This run uses the ASAP7 PDK with modified .lib files. The gates' delay, capacitance and power values were changed, so the results differ from those of the original ASAP7. The other PDK files (.lef, .gds, wire RC) are unchanged.

===== config.mk =====
export PLATFORM = asap7
export DESIGN_NAME = if_stage
export DESIGN_NICKNAME = d
export VERILOG_FILES = /design/src/rtl/if_stage_pkg.sv /design/src/rtl/if_stage_ifid_reg.sv /design/src/rtl/if_stage.sv
export SDC_FILE = /design/constraint.sdc
export NUM_CORES = 1
export LEC_CHECK = 0
export BC_NLDM_LIB_FILES = /design/modified/asap7sc7p5t_AO_RVT_FF_nldm_211120.lib /design/modified/asap7sc7p5t_INVBUF_RVT_FF_nldm_220122.lib /design/modified/asap7sc7p5t_OA_RVT_FF_nldm_211120.lib /design/modified/asap7sc7p5t_SIMPLE_RVT_FF_nldm_211120.lib /design/modified/asap7sc7p5t_SEQ_RVT_FF_nldm_220123.lib
export BUFFER_PORTS_ARGS = -buffer_cell BUFx2_ASAP7_75t_R
export CAP_MARGIN = 20
export CORE_UTILIZATION = 36
export CORNER = BC
export CTS_CLUSTER_DIAMETER = 20
export DETAILED_ROUTE_END_ITERATION = 8
export PLACE_DENSITY = 0.7
export SLEW_MARGIN = 10
export SYNTH_ARGS = -nofsm -noshare
export SYNTH_HDL_FRONTEND = slang
export SYNTH_HIERARCHICAL = 1
export SYNTH_MINIMUM_KEEP_SIZE = 0
export SYNTH_SLANG_ARGS = --single-unit

===== constraint.sdc =====
# times in ps, capacitances in fF
create_clock -name i_clk -period 550 [get_ports i_clk]
set_input_delay 110 -clock i_clk [delete_from_list [all_inputs] [get_ports i_clk]]
set_output_delay 110 -clock i_clk [all_outputs]
set_load 2 [all_outputs]

===== src/rtl/if_stage_pkg.sv =====
// Shared CPU definitions: PC type, instruction constants and the IF/ID payload.
package if_stage_pkg;

    localparam int unsigned XLEN        = 32;
    localparam int unsigned INSTR_BYTES = 4;

    typedef logic [XLEN-1:0] pc_t;

    localparam logic [XLEN-1:0] NOP_INSTR        = 32'h0000_0000;
    localparam pc_t             DEFAULT_RESET_PC = 32'h0000_0000;

    // IF/ID pipeline register payload
    typedef struct packed {
        logic [XLEN-1:0] instr;
        pc_t             pc4;
        logic            valid;
    } ifid_t;

    // Bubble contents, also the reset contents of the register
    localparam ifid_t IFID_BUBBLE = '{instr: NOP_INSTR, pc4: '0, valid: 1'b0};

endpackage


===== src/rtl/if_stage_ifid_reg.sv =====
// IF/ID pipeline register with flush-over-stall priority.
// Ports: clk, rst (sync, active-high), stall (hold contents),
//        flush (load bubble), d (next payload), q (registered payload).
module ifid_reg
    import if_stage_pkg::*;
(
    input  logic  clk,
    input  logic  rst,
    input  logic  stall,
    input  logic  flush,
    input  ifid_t d,
    output ifid_t q
);

    // Reset and flush both leave a bubble; flush wins over stall
    always_ff @(posedge clk) begin
        if (rst || flush) begin
            q <= IFID_BUBBLE;
        end else if (!stall) begin
            q <= d;
        end
    end

endmodule


===== src/rtl/if_stage.sv =====
// Instruction-fetch stage: owns the PC, addresses the instruction memory,
// captures the fetched instruction into IF/ID and counts valid fetches.
// Ports: i_clk, i_rst (sync, active-high), i_stall, i_flush, i_redirect,
//        i_redirect_pc, i_instr (memory data for o_pc), o_pc, o_ifid_instr,
//        o_ifid_pc4, o_ifid_valid, o_pc_oob (combinational), o_misalign
//        (sticky), o_fetch_count.
module if_stage
    import if_stage_pkg::*;
#(
    parameter pc_t         RESET_PC   = DEFAULT_RESET_PC,
    parameter int unsigned IMEM_BYTES = 800
) (
    input  logic        i_clk,
    input  logic        i_rst,
    input  logic        i_stall,
    input  logic        i_flush,
    input  logic        i_redirect,
    input  logic [31:0] i_redirect_pc,
    output logic [31:0] o_pc,
    input  logic [31:0] i_instr,
    output logic [31:0] o_ifid_instr,
    output logic [31:0] o_ifid_pc4,
    output logic        o_ifid_valid,
    output logic        o_pc_oob,
    output logic        o_misalign,
    output logic [31:0] o_fetch_count
);

    pc_t   pc;
    pc_t   pc_next;
    pc_t   pc_plus4;
    ifid_t ifid_d;
    ifid_t ifid_q;
    logic  load;

    assign pc_plus4 = pc + XLEN'(INSTR_BYTES);
    assign load     = !i_flush && !i_stall;

    // Next-PC priority: redirect, then stall, then sequential
    always_comb begin
        pc_next = pc_plus4;
        if (i_redirect) begin
            pc_next = {i_redirect_pc[31:2], 2'b00};
        end else if (i_stall) begin
            pc_next = pc;
        end
    end

    // PC, sticky misalignment flag and fetch counter
    always_ff @(posedge i_clk) begin
        if (i_rst) begin
            pc            <= RESET_PC;
            o_misalign    <= 1'b0;
            o_fetch_count <= '0;
        end else begin
            pc <= pc_next;
            if (i_redirect && (i_redirect_pc[1:0] != 2'b00)) begin
                o_misalign <= 1'b1;
            end
            if (load) begin
                o_fetch_count <= o_fetch_count + 32'd1;
            end
        end
    end

    assign ifid_d = '{instr: i_instr, pc4: pc_plus4, valid: 1'b1};

    ifid_reg u_ifid_reg (
        .clk   (i_clk),
        .rst   (i_rst),
        .stall (i_stall),
        .flush (i_flush),
        .d     (ifid_d),
        .q     (ifid_q)
    );

    // Evaluated in 33 bits so a PC near the top of the address space still reports
    assign o_pc_oob = (33'(pc) + 33'(INSTR_BYTES)) > 33'(IMEM_BYTES);

    assign o_pc         = pc;
    assign o_ifid_instr = ifid_q.instr;
    assign o_ifid_pc4   = ifid_q.pc4;
    assign o_ifid_valid = ifid_q.valid;

endmodule


===== asap7_excerpts/config.mk =====
# Some lines of asap7/config.mk
# A value set with ?= is a default, which the design's own settings replace.
export DONT_USE_CELLS          = *x1p*_ASAP7* *xp*_ASAP7*
export DONT_USE_CELLS          += SDF* ICG*
export PLACE_DENSITY ?= 0.60
export MIN_ROUTING_LAYER       ?= M2
export MIN_CLK_ROUTING_LAYER   ?= M4
export MAX_ROUTING_LAYER       ?= M7

===== asap7_excerpts/tech.lef =====
# Some lines of asap7/lef/asap7_tech_1x_201209.lef
LAYER M2
  TYPE ROUTING ;
  DIRECTION HORIZONTAL ;
  WIDTH 0.018 ;
  PITCH 0.045 0.036 ;
END M2
LAYER M3
  TYPE ROUTING ;
  DIRECTION VERTICAL ;
  PITCH 0.036 ;
  WIDTH 0.018 ;
END M3
LAYER M4
  TYPE ROUTING ;
  DIRECTION HORIZONTAL ;
  PITCH 0.048 ;
  WIDTH 0.024 ;
END M4
LAYER M5
  TYPE ROUTING ;
  DIRECTION VERTICAL ;
  PITCH 0.048 ;
  WIDTH 0.024 ;
END M5
LAYER M6
  TYPE ROUTING ;
  DIRECTION HORIZONTAL ;
  PITCH 0.064 ;
  WIDTH 0.032 ;
END M6
LAYER M7
  TYPE ROUTING ;
  DIRECTION VERTICAL ;
  PITCH 0.064 ;
  WIDTH 0.032 ;
  TYPE ROUTING ;
  DIRECTION VERTICAL ;
END M7
# Some lines of asap7/lef/asap7sc7p5t_28_R_1x_220121a.lef
SITE asap7sc7p5t
  CLASS CORE ;
  SIZE 0.054 BY 0.270 ;
END asap7sc7p5t

===== asap7_excerpts/setRC.tcl =====
# Some lines of asap7/setRC.tcl
# kohm/um and fF/um, for estimates until the routed wires are extracted.
set_layer_rc -layer M2 -resistance 4.62311E-02 -capacitance 1.84542E-01
set_layer_rc -layer M3 -resistance 3.63251E-02 -capacitance 1.53955E-01
set_layer_rc -layer M4 -resistance 2.03083E-02 -capacitance 1.89434E-01
set_layer_rc -layer M5 -resistance 1.93005E-02 -capacitance 1.71593E-01
set_layer_rc -layer M6 -resistance 1.18619E-02 -capacitance 1.76146E-01
set_layer_rc -layer M7 -resistance 1.25311E-02 -capacitance 1.47030E-01
set_wire_rc -signal -resistance 3.23151E-02 -capacitance 1.73323E-01
set_wire_rc -clock -resistance 5.13971E-02 -capacitance 1.44549E-01

===== asap7_excerpts/modified/cells.lib =====
/* modified .lib: these are not the original PDK's values */
/* An excerpt, not the whole library; the values are the modified ones that the flow read. Cells:
   for some kinds of gate, the type with the most instances after synthesis. It also covers part of
   the worst setup path after layout. Some of that path's arcs have their delay table, with only the
   index points near the path's slews and loads. The other tables are samples, cut to their first
   index points. Units and nominal conditions, the same in each file, are given once. Other cells,
   attributes and tables are omitted. */
/* /design/modified/asap7sc7p5t_AO_RVT_FF_nldm_211120.lib (modified) */
library (asap7sc7p5t_AO_RVT_FF_nldm_211120) {
  delay_model : table_lookup;
  capacitive_load_unit (1,ff);
  leakage_power_unit : "1pW";
  time_unit : "1ps";
  voltage_unit : "1V";
  input_threshold_pct_fall : 50;
  input_threshold_pct_rise : 50;
  nom_voltage : 0.77;
  output_threshold_pct_fall : 50;
  output_threshold_pct_rise : 50;
  slew_lower_threshold_pct_fall : 10;
  slew_lower_threshold_pct_rise : 10;
  slew_upper_threshold_pct_fall : 90;
  slew_upper_threshold_pct_rise : 90;
  lu_table_template (delay_template_7x7_x1) {
    variable_1 : input_net_transition;
    variable_2 : total_output_net_capacitance;
  }
  cell (AO21x1_ASAP7_75t_R) {
    area : 0.08748;
    leakage_power () {
      value : 88.5763;
    }
    pin (Y) {
      direction : output;
      function : "(A1 * A2) + (B)";
      timing () {
        related_pin : "A1";
        timing_sense : positive_unate;
        timing_type : combinational;
        cell_rise (delay_template_7x7_x1) {
          index_1 ("5, 10, 20");
          index_2 ("0.72, 1.44, 2.88");
          values ( \
            "22.8882, 27.1106, 34.6736", \
            "24.518, 28.7472, 36.3001", \
            "27.2163, 31.5229, 39.1562" \
          );
        }
      }
    }
    pin (A1) {
      direction : input;
      capacitance : 0.582808;
    }
    pin (A2) {
      direction : input;
      capacitance : 0.596123;
    }
    pin (B) {
      direction : input;
      capacitance : 0.596395;
    }
  }
}
/* /design/modified/asap7sc7p5t_INVBUF_RVT_FF_nldm_220122.lib (modified) */
library (asap7sc7p5t_INVBUF_RVT_FF_nldm_211120) {
  lu_table_template (delay_template_7x7_x1) {
    variable_1 : input_net_transition;
    variable_2 : total_output_net_capacitance;
  }
  cell (BUFx2_ASAP7_75t_R) {
    area : 0.0729;
    leakage_power () {
      value : 53.9267;
    }
    pin (Y) {
      direction : output;
      function : "A";
      timing () {
        related_pin : "A";
        timing_sense : positive_unate;
        timing_type : combinational;
        cell_fall (delay_template_7x7_x1) {
          index_1 ("10, 20");
          index_2 ("1.44, 2.88");
          values ( \
            "18.4906, 21.2115", \
            "22.3351, 25.0667" \
          );
        }
      }
    }
    pin (A) {
      direction : input;
      capacitance : 0.525108;
    }
  }
  cell (INVx1_ASAP7_75t_R) {
    area : 0.04374;
    leakage_power () {
      value : 24.136;
    }
    pin (Y) {
      direction : output;
      function : "!A";
      timing () {
        related_pin : "A";
        timing_sense : negative_unate;
        timing_type : combinational;
        cell_rise (delay_template_7x7_x1) {
          index_1 ("5, 10");
          index_2 ("0.72, 1.44, 2.88");
          values ( \
            "7.00136, 9.66353, 14.8765", \
            "8.99378, 11.9305, 17.12" \
          );
        }
      }
    }
    pin (A) {
      direction : input;
      capacitance : 0.574321;
    }
  }
}
/* /design/modified/asap7sc7p5t_OA_RVT_FF_nldm_211120.lib (modified) */
library (asap7sc7p5t_OA_RVT_FF_nldm_211120) {
  lu_table_template (delay_template_7x7_x1) {
    variable_1 : input_net_transition;
    variable_2 : total_output_net_capacitance;
  }
  power_lut_template (power_template_7x7_x1) {
    variable_1 : input_transition_time;
    variable_2 : total_output_net_capacitance;
  }
  cell (OA211x2_ASAP7_75t_R) {
    area : 0.11664;
    leakage_power () {
      value : 62.6259;
    }
    pin (Y) {
      direction : output;
      function : "(A1 * B * C) + (A2 * B * C)";
      timing () {
        related_pin : "A1";
        timing_sense : positive_unate;
        timing_type : combinational;
        cell_rise (delay_template_7x7_x1) {
          index_1 ("5, 10");
          index_2 ("1.44, 2.88");
          values ( \
            "21.2949, 24.4679", \
            "22.8566, 25.9243" \
          );
        }
      }
      internal_power () {
        related_pin : "C";
        when : "(!A1 * A2 * B)";
        rise_power (power_template_7x7_x1) {
          index_1 ("5, 10, 20");
          index_2 ("1.44, 2.88, 5.76");
          values ( \
            "0.324107, 0.33258, 0.345621", \
            "0.321102, 0.329288, 0.342441", \
            "0.317371, 0.324287, 0.32832" \
          );
        }
      }
    }
    pin (A1) {
      direction : input;
      capacitance : 0.616929;
    }
    pin (A2) {
      direction : input;
      capacitance : 0.650278;
    }
    pin (B) {
      direction : input;
      capacitance : 0.498199;
    }
    pin (C) {
      direction : input;
      capacitance : 0.509878;
    }
  }
}
/* /design/modified/asap7sc7p5t_SIMPLE_RVT_FF_nldm_211120.lib (modified) */
library (asap7sc7p5t_SIMPLE_RVT_FF_nldm_250407) {
  lu_table_template (delay_template_7x7) {
    variable_1 : input_net_transition;
    variable_2 : total_output_net_capacitance;
  }
  power_lut_template (power_template_7x7) {
    variable_1 : input_transition_time;
    variable_2 : total_output_net_capacitance;
  }
  cell (AND2x2_ASAP7_75t_R) {
    area : 0.08748;
    cell_leakage_power : 79.5089;
    leakage_power () {
      value : 79.5089;
    }
    pin (Y) {
      direction : output;
      function : "(A * B)";
    }
    pin (A) {
      direction : input;
      capacitance : 0.41849;
    }
    pin (B) {
      direction : input;
      capacitance : 0.426988;
    }
  }
  cell (AND2x4_ASAP7_75t_R) {
    area : 0.1458;
    pin (Y) {
      direction : output;
      function : "(A * B)";
      timing () {
        related_pin : "A";
        timing_sense : positive_unate;
        timing_type : combinational;
        cell_fall (delay_template_7x7) {
          index_1 ("20, 40");
          index_2 ("2.88, 5.76");
          values ( \
            "34.1144, 38.0612", \
            "43.1616, 47.2891" \
          );
        }
      }
    }
    pin (A) {
      direction : input;
      capacitance : 0.834935;
    }
    pin (B) {
      direction : input;
      capacitance : 0.804602;
    }
  }
  cell (NAND2x1_ASAP7_75t_R) {
    area : 0.08748;
    cell_leakage_power : 52.5764;
    leakage_power () {
      value : 52.5764;
    }
    pin (Y) {
      direction : output;
      function : "(!A) + (!B)";
      timing () {
        related_pin : "A";
        timing_sense : negative_unate;
        timing_type : combinational;
        cell_rise (delay_template_7x7) {
          index_1 ("5, 10");
          index_2 ("0.72, 1.44, 2.88");
          values ( \
            "8.14269, 10.2451, 14.3318", \
            "9.86368, 11.9786, 16.0931" \
          );
        }
      }
    }
    pin (A) {
      direction : input;
      capacitance : 0.938713;
    }
    pin (B) {
      direction : input;
      capacitance : 0.940078;
    }
  }
  cell (NOR2x1_ASAP7_75t_R) {
    area : 0.08748;
    cell_leakage_power : 43.1205;
    leakage_power () {
      value : 43.1205;
    }
    pin (Y) {
      direction : output;
      function : "(!A * !B)";
      timing () {
        related_pin : "A";
        timing_sense : negative_unate;
        timing_type : combinational;
        cell_rise (delay_template_7x7) {
          index_1 ("5, 10, 20");
          index_2 ("0.72, 1.44");
          values ( \
            "8.71783, 11.145", \
            "10.2837, 12.7884", \
            "12.3011, 15.2874" \
          );
        }
      }
    }
    pin (A) {
      direction : input;
      capacitance : 0.871552;
    }
    pin (B) {
      direction : input;
      capacitance : 0.883352;
    }
  }
  cell (OR2x2_ASAP7_75t_R) {
    area : 0.08748;
    cell_leakage_power : 86.5072;
    leakage_power () {
      value : 86.5072;
    }
    pin (Y) {
      direction : output;
      function : "(A) + (B)";
      internal_power () {
        related_pin : "B";
        rise_power (power_template_7x7) {
          index_1 ("5, 10, 20");
          index_2 ("1.44, 2.88");
          values ( \
            "0.505164, 0.529965", \
            "0.490641, 0.514179", \
            "0.47186, 0.487676" \
          );
        }
      }
    }
    pin (A) {
      direction : input;
      capacitance : 0.499484;
    }
    pin (B) {
      direction : input;
      capacitance : 0.497677;
    }
  }
  cell (OR4x1_ASAP7_75t_R) {
    area : 0.10206;
    pin (Y) {
      direction : output;
      function : "(A) + (B) + (C) + (D)";
      timing () {
        related_pin : "A";
        timing_sense : positive_unate;
        timing_type : combinational;
        cell_fall (delay_template_7x7) {
          index_1 ("5, 10, 20");
          index_2 ("0.72, 1.44");
          values ( \
            "29.0777, 32.9301", \
            "30.4838, 34.3414", \
            "34.1081, 37.9469" \
          );
        }
      }
    }
    pin (A) {
      direction : input;
      capacitance : 0.571529;
    }
    pin (B) {
      direction : input;
      capacitance : 0.533871;
    }
    pin (C) {
      direction : input;
      capacitance : 0.532731;
    }
    pin (D) {
      direction : input;
      capacitance : 0.548485;
    }
  }
  cell (OR5x1_ASAP7_75t_R) {
    area : 0.11664;
    pin (Y) {
      direction : output;
      function : "(A) + (B) + (C) + (D) + (E)";
      timing () {
        related_pin : "C";
        timing_sense : positive_unate;
        timing_type : combinational;
        cell_fall (delay_template_7x7) {
          index_1 ("10, 20");
          index_2 ("0.72, 1.44, 2.88");
          values ( \
            "41.1105, 45.3693, 52.2726", \
            "43.5153, 47.7705, 54.6705" \
          );
        }
      }
    }
    pin (A) {
      direction : input;
      capacitance : 0.493586;
    }
    pin (B) {
      direction : input;
      capacitance : 0.454556;
    }
    pin (C) {
      direction : input;
      capacitance : 0.452812;
    }
    pin (D) {
      direction : input;
      capacitance : 0.453166;
    }
    pin (E) {
      direction : input;
      capacitance : 0.488635;
    }
  }
  cell (TIEHIx1_ASAP7_75t_R) {
    area : 0.04374;
    cell_leakage_power : 0.553501;
    leakage_power () {
      value : 0.553501;
    }
    pin (H) {
      direction : output;
      function : "1";
    }
  }
  cell (XNOR2x2_ASAP7_75t_R) {
    area : 0.16038;
    cell_leakage_power : 86.4444;
    leakage_power () {
      value : 86.4444;
    }
    pin (Y) {
      direction : output;
      function : "(A * B) + (!A * !B)";
      timing () {
        related_pin : "A";
        timing_sense : non_unate;
        timing_type : combinational;
        cell_rise (delay_template_7x7) {
          index_1 ("5, 10");
          index_2 ("1.44, 2.88");
          values ( \
            "30.6882, 34.044", \
            "32.3982, 35.762" \
          );
        }
      }
    }
    pin (A) {
      direction : input;
      capacitance : 0.85497;
    }
    pin (B) {
      direction : input;
      capacitance : 0.801329;
    }
  }
}
/* /design/modified/asap7sc7p5t_SEQ_RVT_FF_nldm_220123.lib (modified) */
library (asap7sc7p5t_SEQ_RVT_FF_nldm_220123) {
  lu_table_template (delay_template_7x7) {
    variable_1 : input_net_transition;
    variable_2 : total_output_net_capacitance;
  }
  power_lut_template (passive_power_template_7x1) {
    variable_1 : input_transition_time;
  }
  cell (DFFHQNx1_ASAP7_75t_R) {
    area : 0.2916;
    leakage_power () {
      value : 122.065;
    }
    pin (QN) {
      direction : output;
      function : "IQN";
    }
    pin (CLK) {
      direction : input;
      capacitance : 0.386287;
      internal_power () {
        when : "(!D * !QN)";
        fall_power (passive_power_template_7x1) {
          index_1 ("5, 10, 20");
          values ( \
            "0.795632, 0.78921, 0.783494" \
          );
        }
      }
    }
    pin (D) {
      direction : input;
      capacitance : 0.459799;
    }
    ff (IQN,IQNN) {
      clocked_on : "CLK";
      next_state : "!D";
    }
  }
  cell (DFFHQNx2_ASAP7_75t_R) {
    area : 0.30618;
    pin (QN) {
      direction : output;
      function : "IQN";
      timing () {
        related_pin : "CLK";
        timing_sense : non_unate;
        timing_type : rising_edge;
        cell_fall (delay_template_7x7) {
          index_1 ("10, 20, 40");
          index_2 ("2.88, 5.76, 11.52");
          values ( \
            "69.6721, 79.6536, 94.6331", \
            "73.8543, 83.8348, 98.8152", \
            "79.9007, 89.8751, 104.853" \
          );
        }
      }
    }
    pin (CLK) {
      direction : input;
      capacitance : 0.38625;
    }
    pin (D) {
      direction : input;
      capacitance : 0.459949;
    }
    ff (IQN,IQNN) {
      clocked_on : "CLK";
      next_state : "!D";
    }
  }
}

(results with the modified .lib)
Use of the excerpt's cells after synthesis
instances and area
  cell              count  total area (µm²)
  INVx1             135    5.905
  DFFHQNx1          128    37.325
  OA211x2           81     9.448
  OR2x2             76     6.648
  XNOR2x2           37     5.934
  AND2x2            36     3.149
  BUFx2             30     2.187
  OR4x1             25     2.552
  NAND2x1           23     2.012
  AO21x1            20     1.750
  NOR2x1            13     1.137
  OR5x1             12     1.400
  AND2x4            1      0.146
  TIEHIx1           1      0.044
  other types (18)  126    13.297
  all cells         744    92.933

Cell delays on the worst setup path of the routed design
Loads are pin plus wire capacitance. Wire resistance can move a delay away from a plain table lookup.

launch
  kind = flip-flop to output port
  launch clock arrival = 72.7 ps

arc by arc
  cell      arc      transitions  wire delay to the input (ps)  input transition (ps)  load (fF)  arc delay (ps)
  DFFHQNx2  CLK->QN  rise->fall   0.0                           12.1                   5.13       78.1
  OR4x2     D->Y     fall->fall   0.6                           42.8                   4.00       56.0
  OR3x2     A->Y     fall->fall   1.0                           27.0                   5.30       47.5
  OR3x2     B->Y     fall->fall   0.4                           28.0                   2.93       42.7
  AND2x4    A->Y     fall->fall   0.2                           20.3                   2.32       33.4
  OR5x1     C->Y     fall->fall   0.1                           11.7                   0.65       41.1
  OR4x1     A->Y     fall->fall   0.0                           14.9                   1.14       34.4
  BUFx2     A->Y     fall->fall   0.1                           16.2                   2.23       22.2

at the end point
  data arrival time = 431.1 ps
  data required time = 440.0 ps
  slack = 8.9 ps

(results with the modified .lib)
==> impl_results.md <==
- Worst Path Arrival: about 430 ps
- Setup TNS: 0 ps
- Worst min path class: input port to flop
- Placed cell count: between 1,000 and 1,500
- First-pass GRT wire length: between 3 and 4 mm
- WL M4: 305 um
- Outcome: finished clean
- Gr usage total: roughly 8%
- DRT iter0 DRCs: roughly 190
- Multi-input logic area: 45.8 um2
- Largest net degree at the start of global routing: 96
- DRT Pass-1 Iters: 4
- Setup crit end kind: output pin
- Grt total ovfl: 0
- Largest area contributor in the netlist: DFFHQNx1
- Crit Path Max Fanout: 6
- Sink Count: 128
- Post-synthesis sequential area ratio: 40.2%
- Critical path required time: between 400 and 500 ps
- CTS tree: done
- Wire length on M2: roughly 900 um
- Commonest register cell after synthesis: DFFHQNx1
- Nets: approximately 1,000
- M3 WL: roughly 960 um
- Slew @ Worst Pin: 150 ps
- Dpl ws: approximately 43 ps
- Htree depth: 4
- Slew margin rel.: between 50% and 60%
- Cell row count: 59
- Die area: approximately 330 um2
- Yosys top cell area share: between 40% and 50%
- Flops & latches, synth: approximately 130
- Placeable Area: between 200 and 300 um2
- Max layer used: M5
- PwrDens: a little over 7000 nW/um2
- Design Area, Final: 114 um2
- Drt wl/cell: approximately 2.1 um
- Fmax: around 1800 MHz
- Total power: 0.828 mW
- CP endpoint: o_pc_oob
- Clock Latency Late Sink: roughly 74 ps
- Fillcell total: between 1,000 and 1,500
- R2R cell count: 6
- Final Hold Viols: 0
- Number of top-level pins: 200
- Crit path launch type: flop
- Maximum VDD drop: about 2.6 mV
- Synth cell count leaders: INVx1 (135), DFFHQNx1 (128), OA211x2 (81), OR2x2 (76), OR3x1 (39)
- Synthesized area per cell: between 0.1 and 0.15 um2
- DRT antenna net count: 0
- Worst-path clk slew: 13 ps
- Reg-to-reg startpoint: o_fetch_count[0]
- Synth async-reset ratio: 0%
- Root buf cell: BUFx4
- Crit. Startpoint: o_pc[5]
- Hold-fix buffers, CTS: 0
- Final cell count without fillers: between 1,000 and 1,500
- Gpl congestion: 0.542
- Leakage Power: around 56 nW
- Fin. max-slew vios: 0
- Reg area: 37.4 um2
- Area Overhead vs Synth: 22.6%
- Cell variety after synth: 32
- Routed vias/inst: 6.55
- Cell with the most instances after synthesis: INVx1
- Largest cells by area after synthesis: DFFHQNx1 (40%), OA211x2 (10%), OR2x2 (7.2%), XNOR2x2 (6.4%), INVx1 (6.4%)
- Longest Clk Path Bufs: 2
- Die height: approximately 18 um
- Skew final: approximately 3.5 ps
- Share of cells above drive strength 1: between 50% and 60%
- Post-Syn Instances: about 740
- Via count: about 7,000
- Drt drc: 0
- HPWL Detailed: approximately 1.6 mm
- Number of port buffers: about 200
- CTS buffer count: 17
- Final worst slack: 8.92 ps
- WS Path Type: flop to output pin
- End-of-flow core utilization: 44.6%
- Die width: about 18 um
- Capturing point of the worst reg2reg path: o_fetch_count[27]
- Vias in the first global route: ~6,400
- Drt total wl: between 2 and 2.5 mm
- Maxcap violations: 0
- Final min period: ~540 ps
- # setup viols final: 0
- Antenna cells: 0
- Starting Density: 36.4%
- Final worst-path cycle share: a little over nine tenths
- R2R Setup Slk: about 180 ps
- Worst hold slack: about 54 ps
- Area of the mapped netlist: between 90 and 100 um2
- Post-placement cell area: between 100 and 150 um2
- Ys Warns: 33
-- registers in the layout, summed over array words and instances (netlist names) --
| register | count |
|---|---|
| u_ifid_reg/q | 65 |
| o_misalign | 1 |
| o_fetch_count | 32 |
| o_pc | 30 |
-- worst min path at each step --
stage | start | end | slack, ps | cells past startpoint
2_1_floorplan | o_fetch_count[16] | o_fetch_count[16] | 61 | 1
3_3_place_gp | o_fetch_count[16] | o_fetch_count[16] | 63 | 1
3_5_place_dp | o_fetch_count[16] | o_fetch_count[16] | 64 | 1
4_1_cts | i_redirect_pc[28] | o_pc[28] | 52 | 2
5_1_grt | i_redirect_pc[27] | o_pc[27] | 50 | 2
6_report | i_redirect_pc[28] | o_pc[28] | 54 | 2
-- repair_timing --
| action | 4_1_cts | 5_1_grt |
|---|---|---|
| pin swaps | 1 | 3 |
| setup endpoints to repair | 1 | 1 |
| gates cloned | 1 | 1 |
| gates resized for setup | 4 | 5 |
| setup buffers | 1 | 9 |
-- worst max-delay path, stage by stage (launching register included) --
cell and delay [ps]:
DFFHQNx2 78, OR4x2 56, OR3x2 48, OR3x2 43, AND2x4 33, OR5x1 41
OR4x1 34, BUFx2 22
-- where the power goes --
part,switching (mW),total [mW],internal [mW]
clock,0.123,0.293,0.170
combinational,0.0536,0.127,0.0736
sequential,0.00888,0.408,0.399
-- cell type report --
cell class | count | share of cell area, %
multi-input cells | 434 | 40.2
flip-flops and latches | 128 | 32.8
repair buffers | 216 | 14.1
inverters | 135 | 5.19
clock buffers | 24 | 4.02
well taps | 118 | 3.02
clock inverters | 8 | 0.473
tie cells | 5 | 0.192
-- cells in the final DEF (no fill, tap or decap), drive strengths merged, types with 5 or more instances in the layout --
cell type  instances
OAI21              9
AOI21              5
OA21              14
OR5               12
INV              143
OA211             81
NOR2              13
BUF              240
OR3               42
OR4               26
XNOR2             41
AND3              25
AO21              20
NAND2             23
DFFHQN           128
AND2              37
OR2               76
-- kinds of logic (layout without fill, tap and decap cells) --
logic type,after synthesis,count (layout),share of synthesized area (%)
DFF,128,128,40.2
AOI/OAI and AO/OA,135,135,16.6
other,2,5,0.0941
xor gates and xnor gates,42,42,7.31
buffers and inverters,182,383,10.7
and+or+nand+nor,255,257,25.1
-- metal layers --
| metal | up-vias | global-route usage [%] |
|---|---|---|
| M1 | 2816 | - |
| M2 | 3615 | 18.8 |
| M3 | 460 | 14.1 |
| M4 | 102 | 4.32 |
| M5 | 0 | 2.34 |
| M6 | 0 | 0 |
| M7 | - | 0 |
Power figures use the tool's default switching activity.
